[config.mk]
export PLATFORM = asap7
export DESIGN_NAME = shift_add_multiplier
export DESIGN_NICKNAME = d
export VERILOG_FILES = /design/src/rtl/shift_add_multiplier.sv
export SDC_FILE = /design/constraint.sdc
export NUM_CORES = 1
export LEC_CHECK = 0
export ABC_AREA = 1
export BUFFER_PORTS_ARGS = -buffer_cell BUFx4_ASAP7_75t_R
export CAP_MARGIN = 20
export CORE_AREA = 1 1 12.7 12.9
export CORNER = BC
export DETAILED_ROUTE_END_ITERATION = 8
export DIE_AREA = 0 0 13.7 13.9
export GPL_ROUTABILITY_DRIVEN = 0
export MAX_ROUTING_LAYER = M5
export RECOVER_POWER = 50
export SYNTH_ARGS = -nofsm -noshare
export SYNTH_HDL_FRONTEND = slang
export SYNTH_SLANG_ARGS = --single-unit
[constraint.sdc]
# times in ps, capacitances in fF
create_clock -name CLK -period 940 [get_ports CLK]
set_clock_uncertainty 20 [all_clocks]
set_input_delay 188 -clock CLK [delete_from_list [all_inputs] [get_ports CLK]]
set_output_delay 188 -clock CLK [all_outputs]
set_load 1 [all_outputs]
[src/rtl/shift_add_multiplier.sv]
// Sequential signed multiplier, radix-2 Booth recoding, one add/sub-and-shift
// step per clock. Product is available B_bits+1 edges after start is sampled.
//
// Ports:
//   CLK       in   system clock, rising edge
//   RESET_N   in   asynchronous active-low reset
//   start     in   level request; must drop before the next request
//   A         in   signed multiplicand, A_bits wide
//   B         in   signed multiplier, B_bits wide (sets iteration count)
//   S         out  signed product, A_bits+B_bits wide, registered
//   fin_mult  out  completion flag, registered
//
// Optional build macro: MULT_ZERO_SKIP_EN -- when defined, a zero operand
// bypasses the Booth iterations and completes at edge 1 with S = 0.
module shift_add_multiplier #(
  parameter int unsigned A_bits = 8,
  parameter int unsigned B_bits = 8
) (
  input  logic                       CLK,
  input  logic                       RESET_N,
  input  logic                       start,
  input  logic [A_bits-1:0]          A,
  input  logic [B_bits-1:0]          B,
  output logic [A_bits+B_bits-1:0]   S,
  output logic                       fin_mult
);

  localparam int unsigned ACC_W  = A_bits + 1;
  localparam int unsigned PROD_W = A_bits + B_bits;
  localparam int unsigned CNT_W  = $clog2(B_bits + 1);

  typedef enum logic [1:0] {
    IDLE = 2'd0,
    CALC = 2'd1,
    DONE = 2'd2
  } state_t;

  state_t              state, state_nxt;
  logic [ACC_W-1:0]    m, m_nxt;
  logic [ACC_W-1:0]    acc, acc_nxt;
  logic [B_bits-1:0]   q, q_nxt;
  logic                q_1, q_1_nxt;
  logic [CNT_W-1:0]    cnt, cnt_nxt;
  logic [PROD_W-1:0]   s_nxt;
  logic                fin_nxt;
  logic [ACC_W-1:0]    booth_sum;
  logic                zero_op;

`ifdef MULT_ZERO_SKIP_EN
  assign zero_op = (A == '0) || (B == '0);
`else
  assign zero_op = 1'b0;
`endif

  // State register
  always_ff @(posedge CLK or negedge RESET_N) begin
    if (!RESET_N) state <= IDLE;
    else          state <= state_nxt;
  end

  // Next-state logic
  always_comb begin
    state_nxt = state;
    case (state)
      IDLE: if (start) state_nxt = zero_op ? DONE : CALC;
      // cnt reaches zero on this edge: the last Booth step is being taken
      CALC: if (cnt == CNT_W'(1)) state_nxt = DONE;
      // First DONE edge publishes the product; leave only once it is visible
      DONE: if (fin_mult && !start) state_nxt = IDLE;
      default: state_nxt = IDLE;
    endcase
  end

  // Datapath / output next values
  always_comb begin
    m_nxt     = m;
    acc_nxt   = acc;
    q_nxt     = q;
    q_1_nxt   = q_1;
    cnt_nxt   = cnt;
    s_nxt     = S;
    fin_nxt   = fin_mult;
    booth_sum = acc;
    case (state)
      IDLE: begin
        fin_nxt = 1'b0;
        if (start) begin
          m_nxt   = {A[A_bits-1], A};
          acc_nxt = '0;
          q_1_nxt = 1'b0;
          if (zero_op) begin
            // acc/Q left at zero so the DONE edge writes S = 0
            q_nxt   = '0;
            cnt_nxt = '0;
          end else begin
            q_nxt   = B;
            cnt_nxt = CNT_W'(B_bits);
          end
        end
      end
      CALC: begin
        case ({q[0], q_1})
          2'b10:   booth_sum = acc - m;
          2'b01:   booth_sum = acc + m;
          default: booth_sum = acc;
        endcase
        // Arithmetic right shift of {acc, Q, q_1}
        acc_nxt = {booth_sum[ACC_W-1], booth_sum[ACC_W-1:1]};
        q_nxt   = {booth_sum[0], q[B_bits-1:1]};
        q_1_nxt = q[0];
        cnt_nxt = cnt - CNT_W'(1);
      end
      DONE: begin
        if (!fin_mult) begin
          // Guard bit is redundant in the final product; drop the top bit
          s_nxt   = PROD_W'({acc, q});
          fin_nxt = 1'b1;
        end else if (!start) begin
          fin_nxt = 1'b0;
        end
      end
      default: fin_nxt = 1'b0;
    endcase
  end

  // Datapath and output registers
  always_ff @(posedge CLK or negedge RESET_N) begin
    if (!RESET_N) begin
      m        <= '0;
      acc      <= '0;
      q        <= '0;
      q_1      <= 1'b0;
      cnt      <= '0;
      S        <= '0;
      fin_mult <= 1'b0;
    end else begin
      m        <= m_nxt;
      acc      <= acc_nxt;
      q        <= q_nxt;
      q_1      <= q_1_nxt;
      cnt      <= cnt_nxt;
      S        <= s_nxt;
      fin_mult <= fin_nxt;
    end
  end

endmodule

==> impl_metrics.env, run 1 <==
export IMPL_status="complete, no violations"
export IMPL_hold_viol=0
export IMPL_routed_via_density=5.64
export IMPL_cp_common_cell="AO21x1"
export IMPL_io_buffers=35
export IMPL_die_x_um=13.7
export IMPL_final_cell_mix="60 x AO21x1, 56 x INVx1, 48 x DFFASRHQNx1, 48 x TIEHIx1, 39 x BUFx4"
export IMPL_leakage_nw=22.9
export IMPL_critPathMaxStageDelay_ps=58
export IMPL_first_pass_iters=3
export IMPL_worstHoldPathType="register to register"
export IMPL_synth_ff_type="DFFASRHQNx1"
export IMPL_finalSetupViolCount=0
export IMPL_cts_tree="built"
export IMPL_worst_pin_slew_ps=207
export IMPL_ys_ff_latch=48
export IMPL_required_ps=950
export IMPL_grt_usage=0.0633
export IMPL_crit_chain="BUFx4 -> AO21x1 -> INVx1 -> AO21x1 -> AO21x1 -> OA21x2"
export IMPL_p_per_area_mw_per_mm2=11000
export IMPL_drv_cap=0
export IMPL_drtIter0Drc=56
export IMPL_syn_inst=323
export IMPL_cts_repair_resized=0
export IMPL_insertion_delay_ps=44
export IMPL_row_count=43
export IMPL_rsz0062_at_grt="no"
export IMPL_multi_input_area_um2=21.0
export IMPL_clk_pin_slew_ps=21
export IMPL_core_um2=135
export IMPL_ys_types=27
export IMPL_maxSlewHeadroom=0.354
export IMPL_syn_area_per_cell_um2=0.132
export IMPL_htree_levels=2
export IMPL_drc=0
export IMPL_worst_path_max_fanout=15
export IMPL_final_common_cell="AO21x1"
export IMPL_num_vias=2750
export IMPL_finalSetupTns_ps=0
export IMPL_yosysSeqAreaShare=0.426
export IMPL_critPathArrivalTime_ps=358
export IMPL_drive_gt1_frac=0.182
export IMPL_antenna_cells=0
export IMPL_yosys_warnings=1
export IMPL_min_period_over_period=0.370
export IMPL_critPathCaptureType="register"
export IMPL_start_util=0.315
export IMPL_crit_path_top_delay_cell="INVx1"
export IMPL_hold_buffers=0
export IMPL_fillCellCount=694
export IMPL_dp_hpwl_um=561
export IMPL_regArea_um2=18.2
export IMPL_grt_max_degree=49
export IMPL_die_height_um=13.9
export IMPL_cts_path_max_buffers=2
export IMPL_cts_root_buf="BUFx4"
export IMPL_grt_overflow_total=0
export IMPL_crit_family="compound AO/OA/AOI/OAI gates"
export IMPL_post_route_min_period_ps=348
export IMPL_post_cts_repair_setup_buffers=0
export IMPL_critPathBufInv=2
export IMPL_syn_area_um2=42.7
export IMPL_area_delta_synth_final_pct=19.3
export IMPL_max_freq_ghz=2.88
export IMPL_place_area_um2=50.0
export IMPL_grt_pass1_vias=2597
export IMPL_postRouteAntennaNets=0
export IMPL_final_net_count=422
export IMPL_grt_first_pass_wirelength_um=1230
export IMPL_cp_start_kind="input port"
export IMPL_synthArstFlopShare=1.00
export IMPL_finalMaxSlewViolations=0
export IMPL_wl_um=716
export IMPL_worstSetupPathType="input port to register"
export IMPL_cts_made_buffers=5
export IMPL_max_vdd_ir_drop_mv=2.58
export IMPL_io_pins=36
export IMPL_wl_per_cell_um=1.47
export IMPL_clkSinkCount=48
export IMPL_fin_area_um2=51.0
export IMPL_die_area_um2=190
-- power breakdown --
group	total, mW	internal (mW)	switching, mW
clock	0.0421	0.0151	0.0270
sequential	0.163	0.127	0.0369
combinational	0.356	0.162	0.194
total	0.562	0.304	0.258
-- flip-flops by register name, summed over array words and instances (netlist names) --
| register | count |
|---|---|
| q | 8 |
| cnt | 4 |
| m | 8 |
| q_1 | 1 |
| S | 16 |
| acc | 8 |
| fin_mult | 1 |
| state | 2 |
-- cell families (layout without fill, tap and decap cells) --
family | count (synthesis) | count (layout) | synth area share
other | 1 | 48 | 0.00102
AO/OA/AOI/OAI | 114 | 114 | 0.268
buffers and inverters | 70 | 102 | 0.0813
XOR/XNOR | 6 | 6 | 0.0225
AND/OR/NAND/NOR | 82 | 82 | 0.192
flip-flops | 48 | 48 | 0.426
adder cells (fa/ha/maj) | 2 | 2 | 0.00956
-- synthesized netlist by cell type, types with 3 or more instances --
cell / count / area, µm²
AND2x2: 3 / 0.262
OA21x2: 12 / 1.22
OAI21x1: 17 / 1.98
XNOR2x2: 3 / 0.481
AOI21x1: 19 / 2.22
AND3x1: 7 / 0.612
BUFx2: 9 / 0.656
NAND2x1: 19 / 1.66
AO21x1: 60 / 5.25
XOR2x2: 3 / 0.481
NAND2x2: 3 / 0.437
INVx1: 56 / 2.45
NOR2x1: 36 / 3.15
DFFASRHQNx1: 48 / 18.2
NAND3x1: 7 / 1.12
NOR3x1: 3 / 0.481
-- worst register-to-register path: stages, from the launching register on --
cell	delay, ps
DFFASRHQNx1	52
INVx1	27
NOR2x2	25
NOR2x1	13
XNOR2x2	29
FAx1	21
INVx1	17
FAx1	26
NOR3x1	25
AOI21x1	22
INVx1	11
NAND2x1	10
AOI21x1	9
OAI21x1	12
NAND2x1	7
-- per-stage QoR --
| stage | cells | utilization | worst slack, ps | hold slack (ps) | power (mW) |
|---|---|---|---|---|---|
| floorplan | 370 | - | 613 | 17.9 | 0.476 |
| global placement | 480 | 0.369 | 550 | 19.8 | 0.521 |
| detailed placement | 480 | 0.369 | 549 | 20.5 | 0.525 |
| CTS | 488 | 0.377 | 596 | 20.8 | 0.566 |
| global route | 488 | 0.376 | 588 | 22.3 | 0.588 |
| finish | 488 | 0.376 | 592 | 20.7 | 0.562 |
-- layout make-up --
class | instances | share of cell area
Inverter | 59 | 0.0518
Tie cell | 48 | 0.0412
Tap cell | 86 | 0.0492
Timing Repair Buffer | 35 | 0.0695
Clock buffer | 5 | 0.0100
Multi-Input combinational cell | 204 | 0.412
Sequential cell | 48 | 0.357
Clock inverter | 3 | 0.00916
-- path summary, 6_finish.rpt --
| check | cells after the start | slack (ps) | endpoint | from |
|---|---|---|---|---|
| worst max register to register | 14 | 611 | acc[6] | q[0] |
| worst min-delay path | 1 | 21 | acc[4] | acc[4] |
| worst max-delay path | 6 | 592 | q[0] | start |
| worst min register to register | 1 | 21 | acc[4] | acc[4] |
| max in group asynchronous | 1 | 719 | m[4] | RESET_N |
| min in group asynchronous | 1 | 152 | S[4] | RESET_N |
-- per-layer routing --
layer  part of all wire  routed length [µm]  up-vias  GRT usage
M3                 0.46                 329       94     0.0954
M6                    0                   0        0          -
M7                    0                   0        -          -
M4                0.043                  31       20     0.0115
M5                0.031                  22        0     0.0119
M2                 0.46                 332     1494      0.118
M1                    -                   -     1142          -
No activity file was read; power rests on OpenSTA's default activity.
==> run 2: changes to the inputs <==
==> constraint.sdc (replaced) <==
# times in ps, capacitances in fF
create_clock -name CLK -period 285 [get_ports CLK]
set_clock_uncertainty 20 [all_clocks]
set_input_delay 57 -clock CLK [delete_from_list [all_inputs] [get_ports CLK]]
set_output_delay 57 -clock CLK [all_outputs]
set_load 1 [all_outputs]
==> impl_metrics.env, run 2 (synthesis results as in run 1) <==
export IMPL_status="complete, no violations"
export IMPL_final_cell_mix="60 x AO21x1, 55 x INVx1, 48 x DFFASRHQNx1, 48 x TIEHIx1, 39 x BUFx4"
export IMPL_finalSetupTns_ps=0
export IMPL_largest_register_ffs=16
export IMPL_die_area_um2=190
export IMPL_antenna_cells=0
export IMPL_regMostFlops="S"
export IMPL_io_pins=36
export IMPL_cts_repair_resized=0
export IMPL_placed_cells=495
export IMPL_fin_area_um2=52.9
export IMPL_final_util=0.391
export IMPL_finalMaxSlewViolations=0
export IMPL_first_pass_iters=3
export IMPL_grt_usage=0.0618
export IMPL_cp_start_kind="register"
export IMPL_grt_pass1_vias=2602
export IMPL_cts_path_max_buffers=2
export IMPL_wl_um=701
export IMPL_routed_via_density=5.56
export IMPL_maxSlewHeadroom=0.526
export IMPL_postRouteAntennaNets=0
export IMPL_worstHoldPathType="input port to register"
export IMPL_clkSinkCount=48
export IMPL_insertion_delay_ps=44
export IMPL_cts_made_buffers=5
export IMPL_total_power_mw=1.97
export IMPL_leakage_nw=24.9
export IMPL_drive_gt1_frac=0.226
export IMPL_worst_slack_ps=9.64
export IMPL_worst_path_max_fanout=2
export IMPL_grt_first_pass_wirelength_um=1200
export IMPL_final_common_cell="AO21x1"
export IMPL_wl_per_cell_um=1.37
export IMPL_min_period_over_period=0.966
export IMPL_hold_viol=0
export IMPL_final_cells=510
export IMPL_dp_hpwl_um=555
export IMPL_drc=0
export IMPL_max_vdd_ir_drop_mv=8.05
export IMPL_worstSetupPathType="register to register"
export IMPL_post_route_min_period_ps=275
export IMPL_final_net_count=444
export IMPL_grt_max_degree=49
export IMPL_finalSetupViolCount=0
export IMPL_clk_pin_slew_ps=22
export IMPL_area_delta_synth_final_pct=24.0
export IMPL_dp_slack_ps=2.84
export IMPL_critPathCaptureType="register"
export IMPL_cts_root_buf="BUFx4"
export IMPL_num_vias=2834
export IMPL_p_per_area_mw_per_mm2=37200
export IMPL_fillCellCount=712
export IMPL_core_um2=135
export IMPL_rrSetupSlack_ps=10
export IMPL_die_x_um=13.7
export IMPL_start_util=0.315
export IMPL_timing_hold_ws_ps=8.11
export IMPL_max_freq_ghz=3.63
export IMPL_hold_buffers=0
export IMPL_required_ps=295
export IMPL_cts_tree="built"
export IMPL_drtIter0Drc=87
export IMPL_row_count=43
export IMPL_grt_overflow_total=0
export IMPL_htree_levels=2
export IMPL_die_height_um=13.9
export IMPL_drv_cap=0
export IMPL_worst_pin_slew_ps=152
export IMPL_io_buffers=35
export IMPL_place_area_um2=51.3
export IMPL_critPathArrivalTime_ps=285
-- run 2: critical path, stage by stage, from the launching register on --
cell         delay (ps)
DFFASRHQNx1          48
INVx2                12
NOR2x2                9
NOR2x1                9
XNOR2x2              27
FAx1                 19
INVx1                15
BUFx3                16
NAND2x1               8
AOI21x1              11
AOI21x1              13
XOR2x2               26
AO21x1               11
AO22x1               16
-- run 2: path summary, 6_finish.rpt --
kind,from,end,cells after the start
worst min-delay path,A[0],m[0],2
min in group asynchronous,RESET_N,S[3],1
worst min register to register,acc[4],acc[4],1
max in group asynchronous,RESET_N,m[7],1
worst max register to register,q[0],acc[3],13
worst max-delay path,q[0],acc[3],13
-- run 2: metal layers --
metal / global-route usage / vias to the layer above / wire length (µm)
M3: 0.0903 / 80 / 326
M1: - / 1187 / -
M2: 0.115 / 1545 / 324
M5: 0.0150 / 0 / 21
M4: 0.0115 / 22 / 29
M6: - / 0 / 0
M7: - / - / 0
-- run 2: layout make-up --
type / count / area, µm² / area share
timing repair buffer: 57 / 5.47 / 0.103
tie: 48 / 2.10 / 0.0397
tap: 86 / 2.51 / 0.0474
inverter: 59 / 2.65 / 0.0501
sequential: 48 / 18.2 / 0.344
multi-input combinational: 204 / 21.0 / 0.397
clock buffer: 7 / 0.919 / 0.0174
clock inverter: 1 / 0.102 / 0.00193
-- run 2: power by group --
group          internal, mW  switching [mW]
clock network        0.0845          0.0836
logic                 0.605           0.672
registers             0.417           0.105
-- run 2: what timing repair did --
action	in CTS	in global routing
pin swaps	4	6
cloned	0	0
setup buffers	3	4
setup endpoints to repair	1	3
==> run 3: changes to the inputs <==
--- a/config.mk
+++ b/config.mk
@@ -10,6 +10,7 @@
 export CAP_MARGIN = 20
 export CORE_AREA = 1 1 12.7 12.9
 export CORNER = BC
+export CTS_BUF_LIST = BUFx2_ASAP7_75t_R BUFx4_ASAP7_75t_R BUFx8_ASAP7_75t_R
 export DETAILED_ROUTE_END_ITERATION = 8
 export DIE_AREA = 0 0 13.7 13.9
 export GPL_ROUTABILITY_DRIVEN = 0
==> constraint.sdc (replaced) <==
# times in ps, capacitances in fF
create_clock -name CLK -period 345 [get_ports CLK]
set_clock_uncertainty 20 [all_clocks]
set_input_delay 69 -clock CLK [delete_from_list [all_inputs] [get_ports CLK]]
set_output_delay 69 -clock CLK [all_outputs]
set_load 1 [all_outputs]
==> impl_metrics.env, run 3 (synthesis results as in run 1) <==
export IMPL_timing_hold_ws_ps=19.5
export IMPL_clock_power_share=0.075
export IMPL_regMostFlops="S"
export IMPL_core_um2=135
export IMPL_hold_buffers=0
export IMPL_maxSlewHeadroom=0.525
export IMPL_cts_path_max_buffers=2
export IMPL_routed_via_density=5.57
export IMPL_num_vias=2739
export IMPL_status="complete, no violations"
export IMPL_postRouteAntennaNets=0
export IMPL_finalSetupTns_ps=0
export IMPL_cts_root_buf="BUFx4"
export IMPL_critPathCaptureType="register"
export IMPL_max_vdd_ir_drop_mv=6.94
export IMPL_rsz0062_at_grt="no"
export IMPL_p_per_area_mw_per_mm2=29900
export IMPL_grt_usage=0.0635
export IMPL_cts_made_buffers=5
export IMPL_post_route_min_period_ps=310
export IMPL_hold_viol=0
export IMPL_start_util=0.315
export IMPL_final_common_cell="AO21x1"
export IMPL_grt_max_degree=49
export IMPL_swShare=0.459
export IMPL_final_cell_mix="60 x AO21x1, 56 x INVx1, 48 x DFFASRHQNx1, 48 x TIEHIx1, 39 x BUFx4"
export IMPL_startpoint="q[0]"
export IMPL_worst_path_max_fanout=5
export IMPL_drv_cap=0
export IMPL_grt_pass1_vias=2590
export IMPL_area_delta_synth_final_pct=20.0
export IMPL_htree_levels=2
export IMPL_fillCellCount=695
export IMPL_io_pins=36
export IMPL_grt_first_pass_wirelength_um=1220
export IMPL_reg2reg_from="q[0]"
export IMPL_min_period_over_period=0.899
export IMPL_rrSetupSlack_ps=35
export IMPL_worst_pin_slew_ps=152
export IMPL_wl_um=711
export IMPL_leakage_nw=23.1
export IMPL_pwr_share_seq=0.290
export IMPL_post_cts_repair_setup_buffers=0
export IMPL_fin_area_um2=51.3
export IMPL_die_height_um=13.9
export IMPL_finalSetupViolCount=0
export IMPL_critPathArrivalTime_ps=321
export IMPL_worstSetupPathType="register to register"
export IMPL_hp_start="A[6]"
export IMPL_antenna_cells=0
export IMPL_first_pass_iters=3
export IMPL_clkSinkCount=48
export IMPL_p_int_mw=0.831
export IMPL_row_count=43
export IMPL_die_x_um=13.7
export IMPL_drive_gt1_frac=0.190
export IMPL_grt_overflow_total=0
export IMPL_required_ps=356
export IMPL_drc=0
export IMPL_cp_start_kind="register"
export IMPL_place_area_um2=50.4
export IMPL_final_net_count=426
export IMPL_dp_hpwl_um=553
export IMPL_io_buffers=35
export IMPL_insertion_delay_ps=45
export IMPL_combPwrFrac=0.634
export IMPL_wl_per_cell_um=1.45
export IMPL_max_freq_ghz=3.22
export IMPL_drtIter0Drc=32
export IMPL_cts_repair_resized=0
export IMPL_worstHoldPathType="input port to register"
export IMPL_finalMaxSlewViolations=0
export IMPL_clk_pin_slew_ps=22
export IMPL_cts_tree="built"
export IMPL_die_area_um2=190
export IMPL_p_switching_mw=0.704
export IMPL_largest_register_ffs=16
==> run 3: cell types whose count changed in the layout (fill, tap and decap cells not counted) <==
cell          delta
BUFx3           -21
INVx3            +2
BUFx2            +3
INVx1            +1
CKINVDCx5p33     +1
INVx2            -1
BUFx12           -1
INVx5            -1
BUFx8            -1
==> run 3: metal layers <==
metal	vias to the layer above	global-route usage	wire, µm
M1	1150	-	-
M2	1452	0.115	306
M3	112	0.0926	328
M4	25	0.0137	47
M5	0	0.0182	28
M6	0	-	0
M7	-	-	0
==> run 3: power by group through the flow <==
| stage | logic [mW] | registers, mW | clock network, mW |
|---|---|---|---|
| after floorplan | 0.865 | 0.432 | 0 |
| final | 0.973 | 0.446 | 0.116 |
| after CTS | 0.983 | 0.447 | 0.119 |
| after global routing | 1.03 | 0.455 | 0.125 |
| after global placement | 0.973 | 0.452 | 0 |
| after detailed placement | 0.981 | 0.453 | 0 |
==> run 3: worst paths after layout <==
path,to,depth (start not counted)
worst max-delay path,acc[6],13
worst min-delay path,m[6],2
worst max register to register,acc[6],13
worst min register to register,acc[4],1
max in group asynchronous,m[0],1
min in group asynchronous,S[4],1
==> run 3: stage by stage <==
stage | total power, mW | std cells | setup slack (ps) | utilization
after detailed placement | 1.43 | 484 | 38.2 | 0.372
after floorplan | 1.30 | 370 | 37.8 | -
after CTS | 1.55 | 492 | 34.4 | 0.379
after global placement | 1.42 | 484 | 45.6 | 0.372
final | 1.53 | 492 | 34.9 | 0.379
after global routing | 1.61 | 492 | 21.1 | 0.379
==> run 3: critical path, stage by stage, from the launching register on <==
cell and delay [ps]:
DFFASRHQNx1 51, INVx1 25, NOR2x2 12, NOR2x1 10, XNOR2x2 28, FAx1 20, INVx1 17, FAx1 26
NOR3x1 24, AOI21x1 22, OAI21x1 11, OAI21x1 11, OAI21x1 9, NAND2x1 8
==> run 3: area by class of cell <==
cell class                      instances  area (µm²)  area share
Clock buffer                            5       0.510     0.00995
Tap cell                               86        2.51      0.0489
Sequential cell                        48        18.2       0.355
Multi-Input combinational cell        204        21.0       0.410
Tie cell                               48        2.10      0.0410
Inverter                               59        2.64      0.0515
Timing Repair Buffer                   39        3.85      0.0751
Clock inverter                          3       0.467     0.00910
